<file path="config.mk">
export PLATFORM = ihp-sg13g2
export DESIGN_NAME = calc_operand_sequencer
export DESIGN_NICKNAME = d
export VERILOG_FILES = /design/src/rtl/calc_operand_sequencer.sv
export SDC_FILE = /design/constraint.sdc
export NUM_CORES = 1
export LEC_CHECK = 0
export BUFFER_PORTS_ARGS = -buffer_cell sg13g2_buf_2
export CAP_MARGIN = 40
export CORE_AREA = 35 35 98 101
export DETAILED_ROUTE_END_ITERATION = 8
export DIE_AREA = 0 0 133 136
export PLACE_DENSITY = 0.75
export SLEW_MARGIN = 40
export SYNTH_ARGS = -nofsm -noshare
export SYNTH_HDL_FRONTEND = slang
export SYNTH_SLANG_ARGS = --single-unit
</file>
<file path="constraint.sdc">
create_clock -name clk -period 1.5 [get_ports clk]
set_clock_uncertainty 0.2 [all_clocks]
set_input_delay 0.225 -clock clk [delete_from_list [all_inputs] [get_ports clk]]
set_output_delay 0.225 -clock clk [all_outputs]
set_load 0.1 [all_outputs]
</file>
<file path="src/rtl/calc_operand_sequencer.sv">
// rtl/calc_operand_sequencer.sv - operand/opcode entry sequencer for the switch calculator
// Debounced enter button steps A -> B -> OP, then issues a valid/ready request and captures the result.
module calc_operand_sequencer #(
  parameter int WIDTH           = 4,
  parameter int DEBOUNCE_CYCLES = 4
) (
  input  logic             clk,
  input  logic             rst_n,
  input  logic [WIDTH-1:0] sw,
  input  logic             btn,
  output logic [WIDTH-1:0] a,
  output logic [WIDTH-1:0] b,
  output logic [1:0]       op,
  output logic             req_valid,
  input  logic             req_ready,
  input  logic             rsp_valid,
  input  logic [WIDTH-1:0] rsp_data,
  output logic [WIDTH-1:0] result,
  output logic             result_valid,
  output logic [2:0]       phase
);

  localparam int CW = $clog2(DEBOUNCE_CYCLES + 1);
  localparam logic [CW-1:0] CNT_LAST = CW'(DEBOUNCE_CYCLES - 1);

  typedef enum logic [2:0] {
    S_GET_A  = 3'b000,
    S_GET_B  = 3'b001,
    S_GET_OP = 3'b010,
    S_ISSUE  = 3'b011,
    S_WAIT   = 3'b100,
    S_SHOW   = 3'b101
  } state_t;

  state_t state, state_next;

  logic          sync1, btn_s;
  logic          deb, deb_q;
  logic [CW-1:0] cnt;
  logic          press;

  logic load_a, load_b, load_op, load_res, clr_res;

  // Counter only runs while the synchronised level disagrees with the debounced one.
  always_ff @(posedge clk or negedge rst_n) begin
    if (!rst_n) begin
      sync1 <= 1'b0;
      btn_s <= 1'b0;
      deb   <= 1'b0;
      deb_q <= 1'b0;
      cnt   <= '0;
    end else begin
      sync1 <= btn;
      btn_s <= sync1;
      deb_q <= deb;
      if (btn_s == deb) begin
        cnt <= '0;
      end else if (cnt == CNT_LAST) begin
        deb <= btn_s;
        cnt <= '0;
      end else begin
        cnt <= cnt + 1'b1;
      end
    end
  end

  assign press = deb & ~deb_q;

  always_ff @(posedge clk or negedge rst_n) begin
    if (!rst_n) begin
      state <= S_GET_A;
    end else begin
      state <= state_next;
    end
  end

  always_comb begin
    state_next = state;
    case (state)
      S_GET_A:  if (press) state_next = S_GET_B;
      S_GET_B:  if (press) state_next = S_GET_OP;
      S_GET_OP: if (press) state_next = S_ISSUE;
      S_ISSUE:  if (req_ready) state_next = S_WAIT;
      S_WAIT:   if (rsp_valid) state_next = S_SHOW;
      S_SHOW:   if (press) state_next = S_GET_A;
      default:  state_next = S_GET_A;
    endcase
  end

  always_comb begin
    req_valid = 1'b0;
    load_a    = 1'b0;
    load_b    = 1'b0;
    load_op   = 1'b0;
    load_res  = 1'b0;
    clr_res   = 1'b0;
    case (state)
      S_GET_A:  load_a    = press;
      S_GET_B:  load_b    = press;
      S_GET_OP: load_op   = press;
      S_ISSUE:  req_valid = 1'b1;
      S_WAIT:   load_res  = rsp_valid;
      S_SHOW:   clr_res   = press;
      default:  req_valid = 1'b0;
    endcase
  end

  always_ff @(posedge clk or negedge rst_n) begin
    if (!rst_n) begin
      a            <= '0;
      b            <= '0;
      op           <= 2'b00;
      result       <= '0;
      result_valid <= 1'b0;
    end else begin
      if (load_a)  a  <= sw;
      if (load_b)  b  <= sw;
      if (load_op) op <= sw[1:0];
      if (load_res) begin
        result       <= rsp_data;
        result_valid <= 1'b1;
      end else if (clr_res) begin
        result_valid <= 1'b0;
      end
    end
  end

  assign phase = state;

endmodule

</file>
Yosys cells after proc, flatten, opt, wreduce, memory -nomap -nowiden
Index checks and enable logic that the tools add are counted.
Word-level totals
  bits in writable memories: 0
  latch bits: 0
  word-level logic and storage cells: 49
  ROM bits: 0
  memories: 0
  input bits: 13
  flip-flop bits (word level): 25
Operators by class
  $mul: 0
  div/mod/pow operators: 0
  reduce and logical (&&, ||, !) cells: 4
  magnitude comparators: 0
  bitwise gates (word level): 3
  muxes and demuxes: 17
  equal/unequal tests: 13
  shift operators: 0
  add/subtract/negate cells: 1
Operators with widths (number)
  2-to-1 mux 3 bit: 8
  one-hot mux 3 bit (6 select lines): 1
  != test 2 bit (second input constant): 6
  equality test 3 x 2 -> 1 bit (second input constant): 3
  2-to-1 mux 1 bit: 8
  equality test 3 bit (second input constant): 2
  AND reduction 6 bit: 1
  adder 3 x 1 -> 3 bit (second input constant): 1
  equality test 3 x 1 -> 1 bit (second input constant): 1
  logical NOT 3 bit: 1
  NOT 1 bit: 2
  AND reduction 2 bit: 1
  nonzero test 2 bit: 1
  bitwise AND 1 bit: 1
  equality test 1 bit: 1

Longest topological paths before layout
Gate-level depths: netlist of run 1.
  depth after elaboration: 5
  depth in mapped cells: 3
  mapped depth without buffers: 3

Worst setup path after synthesis of run 1
Ideal clock, no wire load.
  path kind: register -> register
  start point: reg state[0] (netlist: phase[0])
  end point: reg state[2] (netlist: phase[2])
  setup slack: -0.438 ns
  data required time: 1.178 ns
  clock period less this slack: 1.938 ns
  setup time: 0.122 ns
  arrival: 1.616 ns
  stages on the path, launching flop included: 4
  cells stage by stage: dfrbpq_1 inv_1 nor2_1 a21o_1
Between the ends
  longest elaborated chain between the ends: 3
  elaborated cells on any way between the ends: 14
  classes of those cells: eq/ne: 11; mux: 1; reduce/logical: 2
Ends and longest elaborated chain
  start: declaration: RTL line 35  | state_t state, state_next;
  start signal: assignment: RTL line 73  | state <= state_next;
  equality test 3 x 1 -> 1 bit, or another cell as far along: RTL line 79  | case (state)
  != test 2 bit (no source line)
  AND reduction 6 bit (no source line)
Several ways; a longest one is shown, not always the timed one.
A chain may end at the register's enable or synchronous reset.

Worst setup path after layout of run 1
  start point: reg state[2] (netlist: phase[2])
  end point: out req_valid
Between the ends
  longest elaborated chain between the ends: 2
Ends and longest elaborated chain
  equality test 3 x 2 -> 1 bit: RTL line 97  | case (state)
  2-to-1 mux 1 bit: RTL line 97
  end: declaration: RTL line 14  | output logic req_valid,
Every way passes these cells.

==> results of run 1 <==
[logic make-up after synthesis]
group / after synthesis
mux: 17
flops: 25
buf+inv: 1
simple gates: 21
xor+xnor: 2
compound gates: 6
[area by class of cell]
type                       count  area (um2)
clock buffer                   5        45.4
clock inverter                 3        16.3
multi-input combinational     46         611
fill                         190        1460
sequential                    25        1230
inverter                       1        5.44
timing repair buffer          44         439
[placed cells by master (no fill, tap or decap), types with 2 or more instances in the layout]
master,instances
dfrbpq_2,2
mux2_1,16
o21ai_1,3
buf_1,6
inv_1,4
nand2_1,3
dlygate4sd3_1,7
dfrbpq_1,23
nor2_2,2
buf_2,36
nor2_1,6
nor4_2,2
nor2b_1,3
nand2b_1,2
xnor2_1,2
[worst reg2reg max path, delay by kind of cell (launching register included)]
kind | cells | stage delay (ps)
flip-flops | 1 | 250
multiplexers | 1 | 220
AND/OR/NAND/NOR | 2 | 370
[routing by layer]
layer / share of wire (%) / global-route usage [%] / up-vias
Metal4: 0 / 0 / 0
Metal2: 49 / 5.63 / 283
Metal3: 51 / 5.34 / 0
Metal1: - / - / 373
Metal5: 0 / 0 / -
[how the worst max path moves through the flow]
stage                        start   endpoint  slack (ps)  depth (start not counted)
after floorplan           phase[2]   phase[2]           3                          3
after global placement         deb       b[2]         360                          3
after detailed placement       deb       a[2]         350                          3
after CTS                 phase[2]  req_valid         200                          3
after global routing      phase[2]  req_valid         140                          3
final                     phase[2]  req_valid         210                          3
[registers in the layout, indices dropped and copies added, names as in the netlist]
| signal | cells |
|---|---|
| a | 4 |
| b | 4 |
| result | 4 |
| cnt | 3 |
| phase | 3 |
| op | 2 |
| btn_s | 1 |
| deb | 1 |
| deb_q | 1 |
| result_valid | 1 |
| sync1 | 1 |
[through the flow]
| step | worst slack, ps | hold WS [ps] |
|---|---|---|
| 2_1_floorplan | 2.92 | -16.4 |
| 3_3_place_gp | 364 | -13.5 |
| 3_5_place_dp | 346 | -9.82 |
| 4_1_cts | 199 | 4.15 |
| 5_1_grt | 136 | 3.23 |
| 6_report | 211 | 7.65 |
[power by group through the flow]
stage / clock [mW] / combinational, mW / sequential (mW)
6_report: 0.210 / 1.36 / 1.38
5_1_grt: 0.237 / 1.42 / 1.40
4_1_cts: 0.213 / 1.37 / 1.38
3_5_place_dp: 0 / 1.37 / 1.40
3_3_place_gp: 0 / 1.36 / 1.39
2_1_floorplan: 0 / 0.340 / 2.13
[repair_timing]
item,4_1_cts,5_1_grt
endpoints found under the setup margin,0,0
hold buffers,1,6
hold endpoints to repair,1,8
==> impl_metrics.yaml, run 1 <==
min_path:
  worstHoldEndpoint: "btn_s"
  worstHoldPathCells: 0
  hold_path.class: "flip-flop to flip-flop"
  hold_path.startpoint: "sync1"
routing:
  vias_per_cell: 5.29
  routed-wl-metal3_mm: 1.86
  ant_nets: 0
  wl_metal4_um: 0
  initialDrtViolationCount: 9
  wl_per_cell_um: 29.1
  drt-metal2-wl_mm: 1.75
  vias: 656
  dr.pass1.iters: 4
  drc_errors: 0
  drt-total-wl_mm: 3.61
placed_design:
  gp_congestion: 0.527
  placed_area_um2: 2170
  dpl.hpwl_mm: 2.95
  port_buffers: 31
  dp_cells: 109
synthesis:
  postSynthCellCount: 72
  yosys_warnings: 1
  yosysUniqueCellTypes: 18
  netlist_area_um2: 1840
  synth_largest_area_cell: "dfrbpq_1"
  synth_top_area_share_pct: 66.6
  yosysMostFrequentCell: "dfrbpq_1"
  seq_area_frac_synth_pct: 66.6
  synth_area_leaders: "dfrbpq_1 67%, mux2_1 16%, nor2_1 2.8%"
  synth-compound-area-share_pct: 3.26
  synthMuxAreaShare_pct: 16.9
  synth_xor_area_share_pct: 1.58
  avgSynthCellArea_um2: 25.5
  synth_commonest_cells: "25 x dfrbpq_1, 16 x mux2_1, 7 x nor2_1"
  ys_ff_latch: 25
  synth_comb_area_leader: "multiplexers"
  syn_nets: 85
  synth_flop_cell: "dfrbpq_1"
  synth_simple_gate_area_share_pct: 11.4
die:
  fp-row-count: 16
  ios: 32
  initial_core_util_pct: 48.3
  n_tap_cell: 0
  coreArea_um2: 3800
  die_area_um2: 18100
  die_w_um: 133
  fp.dieH_um: 136
global_route:
  grt_pass1_vias: 710
  grt_pass1_wl_mm: 5.11
  antenna_found_initial: 0
  grt_start_max_net_pins: 9
  grt.overflow.total: 0
  grt_use_total_pct: 2.74
setup_path:
  slowest_stage: "dfrbpq_1"
  r2r-start: "deb"
  regToRegEndpoint: "a[2]"
  critPathArrivalTime_ps: 860
  cp_cell_sequence: "nand2b_1 > nor2_2 > buf_2"
  critPathKind: "flip-flop to output port"
  cp-start-kind: "flip-flop"
  reg2reg_depth: 3
  crit_family: "flip-flops"
  reg2reg_slack_ps: 340
  crit_required_ps: 1070
  endpoint_kind: "output port"
  path_buf_inv: 1
  max_stage_delay_ps: 240
  crit_path_max_fanout: 7
flow_run:
  maxCapViolations: 0
clock_tree:
  cts_resized: 0
  cts_setup_buffers: 0
  cts.clk_slew.worst_paths_ps: 70
  cts_buffers: 5
  insertion_delay_ps: 200
  htreeDepth: 2
  clockBufferDepth: 2
  root_buffer: "buf_2"
  cts_tree: "done"
  cts.sinks: 25
pwr:
  swShare_pct: 41.9
  p_leak_nw: 106
  power_mw: 2.95
  irDropWorstVdd_uv: 5780
  clkPwrFrac_pct: 7.1
  p_comb_share_pct: 46.1
  power.density_nw_per_um2: 1260
  internal_power_mw: 1.71
  switchingPower_mw: 1.23
  power_frac_seq_pct: 46.7
timing:
  rsz0062_at_grt: "false"
  setup_viol: 0
  worst_pin_slew_ps: 266
  drv_slew: 0
  drv_fanout: 0
  finalCriticalPeriod_ps: 1290
  hold_viol_final: 0
  slew_headroom_pct: 89.4
  fin_setup_tns_ps: 0
  period_share_pct: 86.0
  clock.fmax_mhz: 776
final_layout:
  diodes: 0
  final_cells: 124
  nets: 136
  design_area_um2: 2350
  area_growth_pct: 27.6
  drive_gt1_share_pct: 35.5
  fin_util_pct: 61.7
run_status:
  status: "completed"
(Power assumes the default switching activity.)
==> run 2, diff against run 1 <==
Settings changed: CELL_PAD_IN_SITES_DETAIL_PLACEMENT set to 1, CELL_PAD_IN_SITES_GLOBAL_PLACEMENT set to 2, CORE_AREA 35 35 98 101 to unset, CORE_MARGIN set to 35, CORE_UTILIZATION set to 36, DIE_AREA 0 0 133 136 to unset, PLACE_DENSITY 0.75 to unset, PLACE_DENSITY_LB_ADDON set to 0.1.
==> impl_metrics.yaml, run 2 (same netlist as run 1, synthesis figures left out) <==
timing:
  setup_viol: 0
  slew_headroom_pct: 87.1
  timing.final.ws_setup_ps: 205
  rsz0062_at_grt: "false"
  drv_slew: 0
  hold_viol_final: 0
  finalCriticalPeriod_ps: 1290
  drv_fanout: 0
  period_share_pct: 86.3
  fin_setup_tns_ps: 0
  clock.fmax_mhz: 772
  worst_pin_slew_ps: 323
flow_run:
  maxCapViolations: 0
final_layout:
  design_area_um2: 2280
  drive_gt1_share_pct: 37.3
  largestRegisters: "a: 4 flops, b: 4 flops, result: 4 flops"
  final_cells: 118
  final_common_cell: "buf_2"
  nets: 130
  fill_cells: 321
  final_cell_mix: "31 x buf_2, 23 x dfrbpq_1, 16 x mux2_1, 6 x nor2_1, 6 x buf_1"
  area_growth_pct: 23.8
  diodes: 0
routing:
  drt-total-wl_mm: 3.70
  wl_per_cell_um: 31.4
  drc_errors: 0
  ant_nets: 0
  vias_per_cell: 5.81
  drt-metal2-wl_mm: 1.77
  vias: 686
  routed-wl-metal3_mm: 1.94
  dr.pass1.iters: 4
  wl_metal4_um: 0
  initialDrtViolationCount: 20
die:
  coreArea_um2: 4830
  n_tap_cell: 0
  initial_core_util_pct: 38.0
  die_w_um: 141
  ios: 32
  fp-row-count: 18
  fp.dieH_um: 141
  die_area_um2: 20000
clock_tree:
  cts.clk_slew.worst_paths_ps: 50
  insertion_delay_ps: 200
  clockBufferDepth: 2
  cts.sinks: 25
  root_buffer: "buf_4"
  htreeDepth: 2
  cts_setup_buffers: 0
  cts_tree: "done"
  cts_buffers: 5
setup_path:
  critPathLaunch: "phase[2]"
  reg2reg_slack_ps: 310
  cp-start-kind: "flip-flop"
  reg2reg_depth: 3
  regToRegEndpoint: "a[2]"
  critPathKind: "flip-flop to output port"
  endpoint_kind: "output port"
  r2r-start: "phase[2]"
  crit_required_ps: 1070
  critPathArrivalTime_ps: 870
  crit_path_max_fanout: 8
pwr:
  p_leak_nw: 162
  power_mw: 3.01
  irDropWorstVdd_uv: 10200
  power.density_nw_per_um2: 1320
global_route:
  grt_pass1_wl_mm: 5.35
  grt_use_total_pct: 2.60
  grt_pass1_vias: 783
  antenna_found_initial: 0
  grt.overflow.total: 0
  grt_start_max_net_pins: 9
min_path:
  worstHoldPathCells: 0
  hold_path.startpoint: "sync1"
  worstHoldEndpoint: "btn_s"
  hold_path.class: "flip-flop to flip-flop"
run_status:
  status: "completed"
placed_design:
  dpl.hpwl_mm: 3.04
  preCtsSetupSlack_ps: 308
  gp_congestion: 0.515
  placed_area_um2: 2170
  port_buffers: 31
  dp_cells: 109
==> run 2: cell count changes in the layout (fill, tap and decap cells not counted) <==
cell and change:
dlygate4sd3_1 -6, buf_2 -5, buf_4 +5
==> run 2: routing by layer <==
| metal | part of all wire, % | GRT usage, % | vias up |
|---|---|---|---|
| Metal1 | - | - | 365 |
| Metal2 | 48 | 5.36 | 321 |
| Metal3 | 52 | 5.06 | 0 |
| Metal4 | 0 | 0 | 0 |
| Metal5 | 0 | 0 | - |
==> run 2: how the worst max path moves through the flow <==
stage / end / slack [ps] / depth (start not counted)
floorplan: phase[2] / 3 / 3
global placement: a[2] / 340 / 3
detailed placement: a[3] / 310 / 3
CTS: req_valid / 190 / 3
global route: req_valid / 130 / 3
finish: req_valid / 210 / 3
==> run 2: worst max-delay path, cell delays in order, from the launching register on <==
cell      delay [ps]
dfrbpq_1         240
nand2b_1         130
nor2_2            70
buf_2            230
==> run 2: layout make-up <==
cell class | count | area, um2 | area share (%)
flip-flops and latches | 25 | 1230 | 54.0
inverters | 1 | 5.44 | 0.239
clock inverters | 3 | 16.3 | 0.718
repair buffers | 38 | 341 | 15.0
multi-input cells | 46 | 611 | 26.9
clock buffers | 5 | 72.6 | 3.19
==> run 2: where the power goes <==
group / total [mW] / internal (mW) / switching [mW]
clock: 0.275 / 0.129 / 0.146
combinational: 1.35 / 0.367 / 0.985
sequential: 1.38 / 1.27 / 0.110
==> run 2: what timing repair did <==
action	in CTS	in global routing
hold buffers	1	0
endpoints found under the hold margin	1	0
resized for setup	0	0
==> run 2: through the flow <==
| step | hold slack [ps] | util (%) |
|---|---|---|
| final | 0.0857 | 47.1 |
| after floorplan | -16.4 | - |
| after CTS | 3.03 | 47.1 |
| after global routing | 5.30 | 47.1 |
| after global placement | -13.6 | 44.9 |
| after detailed placement | -10.4 | 44.9 |
==> run 3, diff against run 2 <==
Settings changed: CORE_UTILIZATION 36 to 38.
Clock period 1.5 ns to 1.55 ns, I/O delays scaled along.
==> impl_metrics.yaml, run 3 (same netlist as run 1, synthesis figures left out) <==
run_status:
  status: "completed"
setup_path:
  crit_path_max_fanout: 6
  critPathArrivalTime_ps: 900
  max_stage_delay_ps: 250
  path_buf_inv: 1
  endpoint_kind: "output port"
  cp-start-kind: "flip-flop"
  cp_cell_sequence: "nand2b_1 > nor2_2 > buf_2"
  critPathKind: "flip-flop to output port"
  slowest_stage: "dfrbpq_1"
  critPathLaunch: "phase[2]"
  crit_required_ps: 1120
  r2r-start: "phase[0]"
  crit_family: "flip-flops"
clock_tree:
  root_buffer: "buf_2"
  cts.sinks: 25
  cts_resized: 0
  cts_setup_buffers: 0
  cts_buffers: 5
  cts.clk_slew.worst_paths_ps: 80
  insertion_delay_ps: 210
  cts_tree: "done"
  htreeDepth: 2
  clockBufferDepth: 2
global_route:
  grt_use_total_pct: 2.73
  grt_pass1_vias: 781
  antenna_found_initial: 0
  grt_start_max_net_pins: 9
  grt_pass1_wl_mm: 5.55
  grt.overflow.total: 0
timing:
  setup_viol: 0
  drv_slew: 0
  fin_setup_tns_ps: 0
  clock.fmax_mhz: 753
  drv_fanout: 0
  rsz0062_at_grt: "false"
  hold_viol_final: 0
  hold_slack_ps: 6.63
  period_share_pct: 85.7
  slew_headroom_pct: 87.5
  worst_pin_slew_ps: 313
  timing.final.ws_setup_ps: 221
  finalCriticalPeriod_ps: 1330
routing:
  drc_errors: 0
  wl_metal4_um: 22
  routed-wl-metal3_mm: 1.85
  initialDrtViolationCount: 14
  dr.pass1.iters: 3
  ant_nets: 0
  drt-metal2-wl_mm: 2.01
  maxUsedRoutingLayer: "Metal4"
  vias_per_cell: 5.69
  drt-total-wl_mm: 3.88
  vias: 706
  wl_per_cell_um: 31.3
placed_design:
  gp_congestion: 0.483
  port_buffers: 31
  preCtsSetupSlack_ps: 336
  dpl.hpwl_mm: 3.12
  placed_area_um2: 2170
final_layout:
  nets: 136
  largestRegisters: "a: 4 flops, b: 4 flops, result: 4 flops"
  area_growth_pct: 27.6
  final_common_cell: "buf_2"
  drive_gt1_share_pct: 35.5
  final_cell_mix: "36 x buf_2, 23 x dfrbpq_1, 16 x mux2_1, 7 x dlygate4sd3_1"
  design_area_um2: 2350
  diodes: 0
die:
  coreArea_um2: 4440
  die_w_um: 140
  die_area_um2: 19500
  fp-row-count: 17
  fp.dieH_um: 140
  initial_core_util_pct: 41.4
  ios: 32
  n_tap_cell: 0
pwr:
  power.density_nw_per_um2: 1220
  irDropWorstVdd_uv: 3790
  p_leak_nw: 135
  power_mw: 2.86
flow_run:
  maxCapViolations: 0
min_path:
  hold_path.class: "flip-flop to flip-flop"
  hold_path.startpoint: "sync1"
run 3: final cells by class:
| cell class | instances | area, um2 |
|---|---|---|
| fillers | 284 | 2100 |
| flip-flops and latches | 25 | 1230 |
| multi-input cells | 46 | 611 |
| repair buffers | 44 | 439 |
| clock buffers | 5 | 45.4 |
| clock inverters | 3 | 16.3 |
| inverters | 1 | 5.44 |
run 3: path summary, 6_finish.rpt:
kind | endpoint | depth (start not counted) | slack, ps
worst max-delay path | req_valid | 3 | 220
worst min-delay path | btn_s | 0 | 7
worst max register to register | a[2] | 3 | 330
worst min register to register | btn_s | 0 | 7
max in group asynchronous | result[2] | 2 | 800
min in group asynchronous | phase[1] | 1 | 60
run 3: stage by stage:
stage	cells	utilization, %
floorplan	72	-
global placement	109	48.9
detailed placement	109	48.9
CTS	119	51.0
global route	124	52.8
finish	124	52.8
run 3: power by group:
group | switching [mW] | internal [mW] | total (mW)
clock | 0.137 | 0.0707 | 0.208
sequential | 0.101 | 1.22 | 1.32
combinational | 0.968 | 0.363 | 1.33
run 3: what timing repair did:
action / in CTS / in global routing
endpoints found under the setup margin: 0 / 0
hold buffers: 2 / 5
endpoints found under the hold margin: 2 / 6
run 3: per-layer routing:
metal	track usage (%)	up-vias
Metal5	0	-
Metal4	0	0
Metal3	4.82	4
Metal2	6.24	328
Metal1	-	374
